**src/rtl/ff_stim_check.sv**
```systemverilog
// ff_stim_check: LFSR stimulus source and cycle-accurate response checker for the ff flip-flop.
// state | meaning -- IDLE: wait start | INIT: DUT held in reset | RUN: vectors applied | DRAIN: last compares | DONE: verdict held
module ff_stim_check #(
    parameter int unsigned NUM_VECTORS = 256,
    parameter logic [7:0]  LFSR_SEED   = 8'hA5,
    parameter int unsigned INIT_CYCLES = 2
) (
    input  logic        clk,
    input  logic        rst_,
    input  logic        start,
    output logic        ff_D,
    output logic        ff_E,
    output logic        ff_R_,
    input  logic        ff_Q,
    input  logic        ff_Q_,
    output logic        busy,
    output logic        done,
    output logic        pass,
    output logic [15:0] err_count,
    output logic [15:0] vec_count
);
    typedef enum logic [2:0] {
        S_IDLE,
        S_INIT,
        S_RUN,
        S_DRAIN,
        S_DONE
    } state_t;

    localparam logic [7:0]  C_SEED       = (LFSR_SEED == 8'h00) ? 8'h01 : LFSR_SEED;
    localparam logic [15:0] C_INIT_LAST  = 16'(INIT_CYCLES - 1);
    localparam logic [15:0] C_RUN_LAST   = 16'(NUM_VECTORS - 1);
    localparam logic [15:0] C_DRAIN_LAST = 16'd1;

    state_t      r_state;
    state_t      w_state_nxt;
    logic [15:0] r_cnt;
    logic [15:0] w_cnt_nxt;
    logic [7:0]  r_lfsr;
    logic [7:0]  w_lfsr_step;
    logic        r_exp_q;
    logic        r_ff_d;
    logic        r_ff_e;
    logic        r_ff_r;
    logic [15:0] r_err;
    logic [15:0] r_vec;
    logic        w_enter_init;
    logic        w_apply;
    logic        w_d_nxt;
    logic        w_e_nxt;
    logic        w_r_nxt;
    logic        w_cmp_en;
    logic        w_mismatch;

    assign w_lfsr_step = {r_lfsr[6:0], r_lfsr[7] ^ r_lfsr[5] ^ r_lfsr[4] ^ r_lfsr[3]};
    assign w_mismatch  = (ff_Q != r_exp_q) || (ff_Q_ == ff_Q);

    always_ff @(posedge clk) begin
        if (!rst_) begin
            r_state <= S_IDLE;
            r_cnt   <= '0;
        end else begin
            r_state <= w_state_nxt;
            r_cnt   <= w_cnt_nxt;
        end
    end

    always_comb begin
        w_state_nxt  = r_state;
        w_cnt_nxt    = r_cnt;
        w_enter_init = 1'b0;
        w_apply      = 1'b0;
        w_cmp_en     = 1'b0;
        w_d_nxt      = 1'b0;
        w_e_nxt      = 1'b0;
        w_r_nxt      = 1'b1;
        case (r_state)
            S_IDLE, S_DONE: begin
                if (start) begin
                    w_state_nxt  = S_INIT;
                    w_cnt_nxt    = C_INIT_LAST;
                    w_enter_init = 1'b1;
                end
            end
            S_INIT: begin
                // first INIT cycle is masked: the DUT has not yet seen R_=0
                w_cmp_en = (r_cnt != C_INIT_LAST);
                if (r_cnt == 16'd0) begin
                    w_state_nxt = S_RUN;
                    w_cnt_nxt   = C_RUN_LAST;
                end else begin
                    w_cnt_nxt = r_cnt - 16'd1;
                end
            end
            S_RUN: begin
                w_cmp_en = 1'b1;
                if (r_cnt == 16'd0) begin
                    w_state_nxt = S_DRAIN;
                    w_cnt_nxt   = C_DRAIN_LAST;
                end else begin
                    w_cnt_nxt = r_cnt - 16'd1;
                end
            end
            S_DRAIN: begin
                w_cmp_en = 1'b1;
                if (r_cnt == 16'd0) begin
                    w_state_nxt = S_DONE;
                end else begin
                    w_cnt_nxt = r_cnt - 16'd1;
                end
            end
            default: w_state_nxt = S_IDLE;
        endcase

        // ff_* are registered, so they follow the state being entered
        if (w_state_nxt == S_INIT) begin
            w_r_nxt = 1'b0;
        end else if (w_state_nxt == S_RUN) begin
            w_apply = 1'b1;
            w_d_nxt = r_lfsr[0];
            w_e_nxt = r_lfsr[1];
            w_r_nxt = |r_lfsr[7:5];
        end
    end

    always_ff @(posedge clk) begin
        if (!rst_) begin
            r_lfsr  <= C_SEED;
            r_exp_q <= 1'b0;
            r_ff_d  <= 1'b0;
            r_ff_e  <= 1'b0;
            r_ff_r  <= 1'b0;
            r_err   <= '0;
            r_vec   <= '0;
        end else begin
            r_ff_d <= w_d_nxt;
            r_ff_e <= w_e_nxt;
            r_ff_r <= w_r_nxt;
            if (w_enter_init) begin
                r_lfsr  <= C_SEED;
                r_exp_q <= 1'b0;
                r_err   <= '0;
                r_vec   <= '0;
            end else begin
                if (!r_ff_r) begin
                    r_exp_q <= 1'b0;
                end else if (r_ff_e) begin
                    r_exp_q <= r_ff_d;
                end
                if (w_apply) begin
                    r_lfsr <= w_lfsr_step;
                    r_vec  <= r_vec + 16'd1;
                end
                if (w_cmp_en && w_mismatch && (r_err != 16'hFFFF)) begin
                    r_err <= r_err + 16'd1;
                end
            end
        end
    end

    assign ff_D      = r_ff_d;
    assign ff_E      = r_ff_e;
    assign ff_R_     = r_ff_r;
    assign busy      = (r_state == S_INIT) || (r_state == S_RUN) || (r_state == S_DRAIN);
    assign done      = (r_state == S_DONE);
    assign pass      = done && (r_err == 16'd0);
    assign err_count = r_err;
    assign vec_count = r_vec;

endmodule

```
**config.mk**
```make
export PLATFORM = ihp-sg13g2
export DESIGN_NAME = ff_stim_check
export DESIGN_NICKNAME = d
export VERILOG_FILES = /design/src/rtl/ff_stim_check.sv
export SDC_FILE = /design/constraint.sdc
export NUM_CORES = 1
export LEC_CHECK = 0
export BUFFER_PORTS_ARGS = -buffer_cell sg13g2_buf_2
export CORE_UTILIZATION = 45
export CTS_CLUSTER_DIAMETER = 60
export CTS_CLUSTER_SIZE = 8
export DETAILED_ROUTE_END_ITERATION = 16
export PLACE_DENSITY = 0.62
export SLEW_MARGIN = 25
export SYNTH_ARGS = -nofsm -noshare
export SYNTH_HDL_FRONTEND = slang
export SYNTH_SLANG_ARGS = --single-unit
export TNS_END_PERCENT = 1
```
**constraint.sdc**
```tcl
create_clock -name clk -period 3.75 [get_ports clk]
set_input_delay 0.1875 -clock clk [delete_from_list [all_inputs] [get_ports clk]]
set_output_delay 0.1875 -clock clk [all_outputs]
set_load 0.005 [all_outputs]
```
Word-level counts from Yosys, hierarchy flattened

Cells that the tools add are included.

Register bits: 63
Output and inout port bits: 38
Logic and storage cells: 64

Add/subtract/negate cells: 3
Eq/ne operators: 12
Mux-type cells: 16
Bitwise operators: 6
Reductions and logical operators: 18

Operators by type and width:

| operator                                                               | count |
|---|---|
| 16-bit two-way mux                                                     | 4 |
| 16-bit case mux with 4 select lines                                    | 1 |
| 16-bit by 1-bit adder with 16-bit output (second input constant)       | 2 |
| 16-bit logical NOT                                                     | 2 |
| 16-bit by 1-bit != test with 1-bit output (second input constant)      | 1 |
| 16-bit != test (second input constant)                                 | 1 |
| 16-bit by 1-bit subtractor with 16-bit output (second input constant)  | 1 |
| 3-bit two-way mux                                                      | 4 |
| 3-bit case mux with 4 select lines                                     | 1 |
| 3-bit by 2-bit equality test with 1-bit output (second input constant) | 3 |
| 3-bit OR reduction                                                     | 3 |
| 2-bit OR reduction                                                     | 4 |
| 3-bit by 1-bit equality test with 1-bit output (second input constant) | 2 |
| 1-bit two-way mux                                                      | 5 |
| 2-bit != test (second input constant)                                  | 2 |
| 4-bit nonzero test                                                     | 1 |
| 3-bit equality test (second input constant)                            | 1 |
| 1-bit logical AND                                                      | 3 |
| 3-bit logical NOT                                                      | 1 |
| 1-bit logical OR                                                       | 3 |
| 1-bit NOT                                                              | 3 |
| 3-bit AND reduction                                                    | 1 |
| 1-bit bitwise XOR                                                      | 3 |
| 1-bit case mux with 2 select lines                                     | 1 |
| other kinds (2)                                                        | 2 |

Depth between registers and ports, before layout

Gate-level depths: netlist of the first run.

Word-level depth: 6
Depth in mapped cells: 9
Depth with buffers taken out: 6

Worst setup path before layout of the first run

Ideal clock, no wire load.

Kind: register -> register
Start point: register r_cnt[8]
End point: register r_vec[9], in the netlist vec_count[9]
Library setup time: 0.118 ns
Arrival time: 1.195 ns
Required time: 3.632 ns
Slack: 2.438 ns
Cell stages (with the launch flop): 8
Path through: dfrbpq_1 > or4_2 > nor3_2 > nand3_1 > buf_4 > a21oi_2 > nand4_1 > mux2_1

Cells in the longest elaborated chain, start to end: 6

RTL lines:

| element                                        | RTL line    | text |
|---|---|---|
| start, declared                                | 37          | `logic [15:0] r_cnt;` |
| start signal, assigned                         | 64          | `r_cnt <= w_cnt_nxt;` |
| 16-bit logical NOT *                           | 88, 97, 106 |  |
| 3-bit two-way mux, on equally long branches    | 106, 88, 97 |  |
| 3-bit case mux with 4 select lines *           | 77          | `case (r_state)` |
| 3-bit by 2-bit equality test with 1-bit output | 118         | `end else if (w_state_nxt == S_RUN) begin` |
| 1-bit two-way mux                              | 118         |  |
| 1-bit two-way mux *                            | 116         | `if (w_state_nxt == S_INIT) begin` |
| end signal, assigned                           | 152         | `r_vec <= r_vec + 16'd1;` |
| end, declared                                  | 46          | `logic [15:0] r_vec;` |

Every way passes the cells marked *; elsewhere a longest branch is shown, timed or not.
A chain may end at the register's enable or synchronous reset.

Worst setup path after layout of the first run

Start point: register r_cnt[2]
End point: register r_vec[4], in the netlist vec_count[4]

The elaborated chain is that of the path after synthesis.

==> results of run 1 <==
## routing by layer
metal	global-route usage (%)	wire length, µm	up-vias	share of wire [%]
Metal4	0	91	0	0.88
Metal2	16.1	5530	1213	54
Metal1	-	-	1525	-
Metal3	10.3	4700	27	46
Metal5	0	0	-	0
## registers in the layout, indices dropped and copies added (netlist names)
name	count
ff_D	1
vec_count	16
ff_R_	1
r_exp_q	1
r_state	3
r_cnt	16
r_lfsr	8
err_count	16
ff_E	1
## metrics by stage
step,hold slack [ns],std cells
CTS,0.0887,493
detailed placement,0.268,475
finish,0.0982,493
global route,0.0755,493
global placement,0.272,475
floorplan,0.256,434
## layout by cell type, fill, tap and decap left out, types with 3 or more instances in the layout
cell type,count
and2_1,19
xor2_1,10
nand2_1,35
a21o_1,3
nand3_1,18
a21oi_1,27
nor2b_1,5
nor4_1,10
nand4_1,15
inv_1,18
buf_2,42
or4_1,4
or3_1,6
mux2_1,6
tiehi,63
buf_8,16
xnor2_1,14
o21ai_1,21
nor3_1,8
buf_1,12
and4_1,8
nand2b_1,6
nand3b_1,3
nor2_1,41
dfrbpq_1,63
and3_1,5
## worst reg2reg max path, delay by kind of cell, from the launching register on
family | cells | stage delay [ns]
flops | 1 | 0.20
buf+inv | 2 | 0.32
compound gates | 2 | 0.45
simple gates | 4 | 0.76
## report_power, final
group	internal [µW]	switching, µW
clock network	321	183
logic	257	390
registers	1070	69.2
total	1650	643
## cell usage after synthesis, types with 5 or more instances
master	instances	area, µm²
a21oi_1	27	245
and2_1	19	172
and3_1	5	63.5
and4_1	8	116
buf_1	8	58.1
dfrbpq_1	63	3090
inv_1	17	92.5
mux2_1	6	109
nand2_1	35	254
nand2b_1	6	54.4
nand3_1	18	163
nand4_1	15	163
nor2_1	41	298
nor2b_1	5	45.4
nor3_1	8	72.6
nor4_1	10	109
o21ai_1	21	191
or3_1	6	76.2
xnor2_1	14	203
xor2_1	10	145
## cell families (layout without fill, tap and decap cells)
group	Yosys count	after routing
other	1	63
multiplexers	6	6
XOR/XNOR	24	24
buffers and inverters	30	89
AO/OA/AOI/OAI	56	56
flip-flops	63	63
AND/OR/NAND/NOR	192	192
## cell type report
class	instances	area [µm²]
Fill cell	767	5870
Sequential cell	63	3090
Multi-Input combinational cell	278	2810
Timing Repair Buffer	54	468
Tie cell	63	457
Clock buffer	17	392
Inverter	17	92.5
Clock inverter	1	5.44
## worst paths after layout
check / startpoint / to / slack, ns / depth (start not counted)
hold / removal: rst_ / r_state[2] / 0.1 / 2
setup reg to reg: r_cnt[2] / vec_count[4] / 1.90 / 8
hold reg to reg: ff_R_ / r_exp_q / 0.27 / 1
setup / recovery: r_cnt[2] / vec_count[4] / 1.90 / 8
==> impl_metrics.csv, run 1 <==
group,metric,value,unit
job,drv_cap,0,
sta,drv_slew,0,
floorplanning,initial_core_util,46.6,%
clock_network,cts_resized,0,
setup_path,worstPathRequired,3.96,ns
floorplanning,die_y,152,µm
sta,setup_viol_count_final,0,
grt,grt_pass1_wl,17300,µm
routing,first_iter_violations,133,
logic_synthesis,synth-main-ff-cell,"dfrbpq_1",
place,port_buffers,42,
setup_path,cp_cell_sequence,"nor4_2, nand2_1, o21ai_1, and2_1, buf_1, buf_1, or3_1, a21oi_1",
setup_path,path_class,"reg2reg",
grt,grt_max_degree,17,
sta,relSlewSlack,82.8,%
floorplanning,nWellTaps,0,
cells_and_area,post-route-util,55.5,%
logic_synthesis,synth.avg_cell_area,16.5,µm²
routing,drt_wl_total,10300,µm
logic_synthesis,yosysUniqueCellTypes,36,
setup_path,crit_path_max_incr_delay,0.40,ns
grt,overflow,0,
sta,hold_violations,0,
power_and_ir_drop,ir_drop,3.19,mV
logic_synthesis,syn-cell-area,6130,µm²
setup_path,worstPathArrival,2.05,ns
clock_network,cts_buffer_depth,2,
run_status,status,"finished, violations left",
min_path,hp-class,"in2reg",
place,dpl-instance-area,6910,µm²
clock_network,clockRootBuffer,"buf_4",
cells_and_area,drive_gt1_share,13.8,%
setup_path,critPathTopFamily,"simple AND/OR/NAND/NOR gates",
clock_network,insertion_delay,0.33,ns
cells_and_area,finalInstanceArea,7310,µm²
sta,drv_fanout,1,
sta,period_minus_slack,1.85,ns
setup_path,worstSetupStartpointType,"flop",
power_and_ir_drop,pwr_density_cell,313,nW/µm²
clock_network,postCtsSetupRepairBufs,0,
power_and_ir_drop,finalPower,2290,µW
logic_synthesis,synthCells,372,
routing,dr_total_vias,2765,
routing,ant_nets,0,
logic_synthesis,synth-warning-count,1,
place,dp_slack,1.93,ns
grt,first_global_vias,2888,
grt,track_usage,6.42,%
setup_path,slowest_stage,"o21ai_1",
floorplanning,rows,30,
routing,viasPerCell,5.61,
cells_and_area,nets,499,
logic_synthesis,yosys.area_share.xor_xnor,5.68,%
clock_network,cts_made_buffers,17,
logic_synthesis,synth_compound_area_share,8.84,%
cells_and_area,n_antenna_cell,0,
place,routabilityCongestion,0.496,
logic_synthesis,ys_ff_latch,63,
logic_synthesis,synth_comb_area_leader,"simple AND/OR/NAND/NOR gates",
clock_network,htree_levels,4,
logic_synthesis,muxShareOfSynthArea,1.77,%
logic_synthesis,ys_seq_area_share,50.3,%
clock_network,cts_tree,"done",
logic_synthesis,yosys.area_share.simple,29.4,%
grt,antenna_found_initial,0,
power_and_ir_drop,static-leakage-power,0.396,µW
sta,worstMarginPinSlew,0.431,ns
floorplanning,die-area,23000,µm²
floorplanning,core-area,13200,µm²
clock_network,ctsHoldBuffers,0,
sta,final.setup.tns,0,ns
routing,wl_per_cell,20.9,µm
setup_path,crit_fanout,8,
setup_path,cp_num_buf_inv,2,
floorplanning,dieWidth,152,µm
place,dp_hpwl,7900,µm
sta,finalWorstSetupSlack,1.90,ns
setup_path,cp-end-kind,"flop",
clock_network,cts_sinks,63,
sta,post-route-period-util,49.2,%
sta,max_freq,542,MHz
cells_and_area,syn2layout_area_growth,19.1,%
run_status,failed_checks,"fanout limit",
sta,rsz0062_at_grt,"no",
routing,drt-pass1-iter-count,4,
setup_path,critical-path-top-cell-by-count,"buf_1",
clock_network,cts.reportedPaths.clkPinSlew,0.03,ns
routing,drc_errors,0,
floorplanning,num_io_pins,43,
sta,clock_skew,0.00566,ns
Power figures use the tool's default switching activity.
==> run 2: changes to the inputs <==
--- a/config.mk
+++ b/config.mk
@@ -10,7 +10,7 @@
 export CTS_CLUSTER_DIAMETER = 60
 export CTS_CLUSTER_SIZE = 8
 export DETAILED_ROUTE_END_ITERATION = 16
-export PLACE_DENSITY = 0.62
+export PLACE_DENSITY = 0.65
 export SLEW_MARGIN = 25
 export SYNTH_ARGS = -nofsm -noshare
 export SYNTH_HDL_FRONTEND = slang
==> constraint.sdc (replaced) <==
create_clock -name clk -period 1.6 [get_ports clk]
set_input_delay 0.08 -clock clk [delete_from_list [all_inputs] [get_ports clk]]
set_output_delay 0.08 -clock clk [all_outputs]
set_load 0.005 [all_outputs]
==> run 2 against run 1 <==
- the run still ends with fanout limit unresolved
- critical path depth down 2
- die area unchanged
- critical path type unchanged
- setup slack lost 1.8 ns
- register-to-register slack got worse by 1.8 ns
- non-clock buffer count up 16
- maximum frequency rose by 23%
==> impl_metrics.csv, run 2 (synthesized netlist as in run 1, its figures left out) <==
group,metric,value,unit
cells_and_area,nets,515,
min_path,hp-class,"in2reg",
sta,finalWorstSetupSlack,0.101,ns
floorplanning,nWellTaps,0,
clock_network,cts_buffer_depth,2,
run_status,failed_checks,"fanout limit",
sta,drv_slew,0,
setup_path,cp_num_buf_inv,0,
power_and_ir_drop,static-leakage-power,0.387,µW
job,drv_cap,0,
floorplanning,num_io_pins,43,
setup_path,worstPathRequired,1.81,ns
setup_path,worstSetupStartpointType,"flop",
routing,wl_per_cell,20.4,µm
floorplanning,core-area,13200,µm²
cells_and_area,finalInstanceArea,7440,µm²
setup_path,path_class,"reg2reg",
cells_and_area,syn2layout_area_growth,21.4,%
cells_and_area,n_antenna_cell,0,
grt,overflow,0,
cells_and_area,fillers,750,
place,dpl-instance-area,7020,µm²
power_and_ir_drop,finalPower,5450,µW
sta,setup_viol_count_final,0,
routing,drc_errors,0,
floorplanning,rows,30,
power_and_ir_drop,pwr-share-seq,48.9,%
setup_path,slowest_stage,"nand4_1",
clock_network,cts_sinks,63,
sta,final.setup.tns,0,ns
sta,rsz0062_at_grt,"yes",
sta,clock_skew,0.00772,ns
routing,drt_wl_total,10400,µm
floorplanning,die-area,23000,µm²
grt,track_usage,6.51,%
routing,first_iter_violations,108,
cells_and_area,final-instance-count-excl-fill,509,
clock_network,cts_resized,0,
setup_path,crit_path_max_incr_delay,0.38,ns
run_status,status,"finished, violations left",
grt,busiest_layer,"Metal2",
cells_and_area,final_cell_mix,"63 x dfrbpq_1, 63 x tiehi, 45 x buf_2",
grt,grtUsagemetal3,10.1,%
sta,drv_fanout,1,
sta,max_freq,667,MHz
routing,drt-pass1-iter-count,4,
place,port_buffers,42,
place,routabilityCongestion,0.483,
sta,period_minus_slack,1.50,ns
clock_network,clockRootBuffer,"buf_4",
routing,viasPerCell,5.54,
grt,first_global_vias,2921,
setup_path,cp-end-kind,"flop",
sta,relSlewSlack,84.5,%
clock_network,cts.reportedPaths.clkPinSlew,0.03,ns
power_and_ir_drop,p_sw,1520,µW
setup_path,critPathTopFamily,"simple AND/OR/NAND/NOR gates",
floorplanning,dieWidth,152,µm
grt,grt_max_degree,17,
grt,grt_pass1_wl,17500,µm
grt,grt_util_metal2,16.8,%
power_and_ir_drop,sw_frac_of_total,27.9,%
sta,worstMarginPinSlew,0.389,ns
setup_path,cp_cell_sequence,"nor2_1, or2_1, nor3_2, nand4_1, or3_1, a21oi_1",
power_and_ir_drop,pwr_density_cell,732,nW/µm²
place,dp_slack,0.0599,ns
clock_network,cts_made_buffers,17,
power_and_ir_drop,p_int,3930,µW
power_and_ir_drop,combPwrFrac,29.2,%
routing,dr_total_vias,2822,
floorplanning,die_y,152,µm
place,place_inst,489,
setup_path,worstPathArrival,1.71,ns
floorplanning,initial_core_util,46.6,%
routing,ant_nets,0,
power_and_ir_drop,ir_drop,12.9,mV
sta,hold_violations,0,
power_and_ir_drop,power_frac_clock,21.9,%
setup_path,crit_fanout,7,
place,dp_hpwl,7890,µm
grt,grtUsagemetal4,0,%
grt,antenna_found_initial,0,
cells_and_area,drive_gt1_share,14.1,%
clock_network,insertion_delay,0.33,ns
sta,post-route-period-util,93.7,%
clock_network,cts_tree,"done",
clock_network,htree_levels,4,
[run 2: power by group through the flow]
| stage | clock, µW | sequential, µW | combinational (µW) |
|---|---|---|---|
| 3_3_place_gp | 0 | 2680 | 1560 |
| 4_1_cts | 1230 | 2670 | 1590 |
| 5_1_grt | 1300 | 2690 | 1800 |
| 3_5_place_dp | 0 | 2690 | 1580 |
| 2_1_floorplan | 0 | 2650 | 1250 |
| 6_report | 1200 | 2670 | 1590 |
[run 2: path summary, 6_finish.rpt]
path / cells past startpoint / start / end / slack (ns)
max: 6 / r_state[1] / err_count[13] / 0.10
min: 5 / start / r_state[2] / 0.07
max reg2reg: 6 / r_state[1] / err_count[13] / 0.10
min reg2reg: 2 / r_cnt[15] / r_cnt[15] / 0.29
[run 2: worst min-delay path, stage by stage]
cell	delay, ns
buf_2	0.08
inv_1	0.05
nand2_1	0.04
o21ai_1	0.05
and2_1	0.08
[run 2: repair_timing]
item / 4_1_cts / 5_1_grt
hold buffers: 1 / 0
hold endpoints to repair: 5 / 0
endpoints found under the setup margin: 0 / 15
setup buffers: 0 / 1
[run 2: final cells by class]
cell class / instances / area (µm²) / share of cell area [%]
clock inverter: 1 / 5.44 / 0.0731
timing repair buffer: 70 / 606 / 8.14
tie: 63 / 457 / 6.14
clock buffer: 17 / 392 / 5.26
multi-input combinational: 278 / 2810 / 37.7
inverter: 17 / 92.5 / 1.24
sequential: 63 / 3090 / 41.5
[run 2: routing by layer]
metal	up-vias	part of all wire, %	wire [µm]
Metal1	1562	-	-
Metal3	30	43	4510
Metal2	1230	55	5690
Metal4	0	1.7	180
Metal5	-	0	0
[run 2: stage by stage]
stage | hold slack, ns | utilization [%]
2_1_floorplan | 0.167 | -
3_3_place_gp | 0.273 | 53.3
3_5_place_dp | 0.279 | 53.3
4_1_cts | 0.0587 | 56.4
5_1_grt | 0.0794 | 56.5
6_report | 0.0719 | 56.5
==> run 3: changes to the inputs <==
--- a/config.mk
+++ b/config.mk
@@ -6,11 +6,11 @@
 export NUM_CORES = 1
 export LEC_CHECK = 0
 export BUFFER_PORTS_ARGS = -buffer_cell sg13g2_buf_2
-export CORE_UTILIZATION = 45
+export CORE_UTILIZATION = 40
 export CTS_CLUSTER_DIAMETER = 60
 export CTS_CLUSTER_SIZE = 8
 export DETAILED_ROUTE_END_ITERATION = 16
-export PLACE_DENSITY = 0.65
+export PLACE_DENSITY = 0.59
 export SLEW_MARGIN = 25
 export SYNTH_ARGS = -nofsm -noshare
 export SYNTH_HDL_FRONTEND = slang
==> run 3 against run 2 <==
- register-to-register slack worse by 0.02 ns
- utilization fell by 6.7 points
- design area fell by 0.12%
- flip-flop and latch count did not move
- worst hold slack got worse by 0.0024 ns
- clock-buffer cell count did not move
- die area up 9.6%
- the flow still finishes with violations (fanout limit)
- clock power hardly changed
==> impl_metrics.csv, run 3 (synthesized netlist as in run 1, its figures left out) <==
group,metric,value,unit
power_and_ir_drop,combPwrFrac,29.8,%
floorplanning,core-area,14900,µm²
routing,drt_wl_total,10800,µm
routing,wl_metal3,4600,µm
cells_and_area,nets,510,
sta,hold_violations,0,
sta,worstMarginPinSlew,0.375,ns
cells_and_area,final_cell_mix,"63 x tiehi, 62 x dfrbpq_1, 47 x buf_2",
routing,dr_wl_metal4,94,µm
power_and_ir_drop,ir_drop,13.1,mV
clock_network,cts_made_buffers,17,
grt,first_global_vias,2887,
sta,setup_viol_count_final,0,
clock_network,cts_tree,"done",
clock_network,cts_sinks,63,
setup_path,critPathTopFamily,"simple AND/OR/NAND/NOR gates",
power_and_ir_drop,sw_frac_of_total,28.2,%
setup_path,path_depth,6,
grt,grt_max_degree,17,
power_and_ir_drop,pwr-share-seq,48.6,%
power_and_ir_drop,p_int,3940,µW
cells_and_area,syn2layout_area_growth,21.2,%
floorplanning,initial_core_util,41.1,%
routing,metal2_length,6090,µm
sta,drv_fanout,1,
sta,post-route-period-util,95.2,%
sta,relSlewSlack,85.1,%
sta,rsz0062_at_grt,"yes",
sta,period_minus_slack,1.52,ns
setup_path,cp-end-kind,"flop",
setup_path,r2r.worst_path.cells,6,
power_and_ir_drop,p_sw,1540,µW
setup_path,cp_cell_sequence,"nor2_1, mux2_1, nor4_1, nand2b_1, nor3_1, a21o_1",
clock_network,clockRootBuffer,"buf_4",
power_and_ir_drop,pwr_density_cell,737,nW/µm²
grt,overflow,0,
sta,clock_skew,0.00451,ns
job,drv_cap,0,
routing,first_iter_violations,162,
floorplanning,rows,32,
clock_network,htree_levels,4,
setup_path,cp-endpoint,"r_cnt[11]",
setup_path,r2r_end,"r_cnt[11]",
setup_path,crit_fanout,7,
setup_path,slowest_stage,"mux2_1",
setup_path,rrSetupSlack,0.08,ns
floorplanning,num_io_pins,43,
routing,drt-pass1-iter-count,4,
setup_path,worstPathArrival,1.73,ns
cells_and_area,n_antenna_cell,0,
grt,grt_pass1_wl,17800,µm
place,dpl-instance-area,6980,µm²
setup_path,reg2reg_from,"r_state[1]",
grt,antenna_found_initial,0,
run_status,failed_checks,"fanout limit",
grt,track_usage,5.99,%
floorplanning,die-area,25200,µm²
routing,dr_total_vias,2826,
setup_path,path_class,"reg2reg",
min_path,hp-class,"in2reg",
place,port_buffers,42,
place,dp_hpwl,8130,µm
clock_network,cts.reportedPaths.clkPinSlew,0.03,ns
sta,final.setup.tns,0,ns
place,routabilityCongestion,0.478,
setup_path,worstPathRequired,1.81,ns
clock_network,insertion_delay,0.33,ns
setup_path,worstSetupStartpoint,"r_state[1]",
min_path,hold_depth,5,
cells_and_area,finalInstanceArea,7440,µm²
setup_path,worstSetupStartpointType,"flop",
clock_network,cts_buffer_depth,2,
sta,max_freq,657,MHz
run_status,status,"finished, violations left",
sta,holdWs,0.0695,ns
routing,drc_errors,0,
routing,wl_per_cell,21.4,µm
floorplanning,nWellTaps,0,
cells_and_area,drive_gt1_share,15.7,%
routing,ant_nets,0,
setup_path,cp_num_buf_inv,0,
power_and_ir_drop,static-leakage-power,0.495,µW
power_and_ir_drop,power_frac_clock,21.7,%
floorplanning,dieWidth,159,µm
floorplanning,die_y,159,µm
setup_path,crit_path_max_incr_delay,0.30,ns
routing,viasPerCell,5.61,
cells_and_area,final_common_cell,"tiehi",
sta,drv_slew,0,
==> run 3: cell count changes in the layout (fill, tap and decap cells not counted) <==
cell,before,now
nor2b_2,0,1
a21oi_1,27,26
and2_1,19,18
buf_1,23,16
nor2b_1,5,4
a21oi_2,2,3
buf_2,45,47
nor4_1,10,9
and2_2,0,1
dfrbpq_1,63,62
nor4_2,1,2
dfrbpq_2,0,1
==> run 3: worst min-delay path by stage <==
stage                    from  slack, ns    endpoint
floorplan                rst_       0.17    r_cnt[0]
global placement    r_cnt[15]       0.28   r_cnt[15]
detailed placement  r_cnt[15]       0.28   r_cnt[15]
CTS                     start       0.06  r_state[0]
global route            start       0.07  r_state[0]
finish                  start       0.07  r_state[2]
==> run 3: worst reg2reg max path, stage delays in order (launching register included) <==
cell      delay (ns)
dfrbpq_1        0.23
nor2_1          0.22
mux2_1          0.30
nor4_1          0.29
nand2b_1        0.15
nor3_1          0.12
a21o_1          0.10
==> run 3: layout make-up <==
type	instances	area, µm²
Fill cell	890	7490
Sequential cell	63	3090
Multi-Input combinational cell	278	2830
Timing Repair Buffer	65	573
Tie cell	63	457
Clock buffer	17	392
Inverter	17	92.5
Clock inverter	1	5.44
==> run 3: power by group through the flow <==
stage / Combinational (µW) / Sequential, µW / Clock, µW
2_1_floorplan: 1250 / 2650 / 0
3_3_place_gp: 1570 / 2670 / 0
3_5_place_dp: 1570 / 2680 / 0
4_1_cts: 1590 / 2660 / 1220
5_1_grt: 1840 / 2690 / 1300
6_report: 1630 / 2660 / 1190
==> run 3: what timing repair did <==
item                                    in CTS  in global routing
setup buffers                                0                  1
gates resized for setup                      0                  6
endpoints found under the setup margin       0                 33
hold buffers                                 1                  0
hold endpoints to repair                     4                  0
==> run 3: per-layer routing <==
layer / GRT usage (%) / vias to the layer above / part of all wire, %
Metal2: 15.3 / 1250 / 56
Metal3: 9.38 / 30 / 43
Metal5: 0 / - / 0
Metal4: 0 / 0 / 0.87
Metal1: - / 1546 / -
==> run 3: stage by stage <==
step / cells / total power [µW] / setup slack, ns / utilization [%]
finish: 504 / 5480 / 0.0770 / 49.8
global route: 504 / 5840 / -0.0446 / 49.8
CTS: 503 / 5470 / 0.0432 / 49.6
detailed placement: 484 / 4260 / 0.0557 / 46.8
global placement: 484 / 4240 / 0.0789 / 46.8
floorplan: 434 / 3900 / 0.288 / -
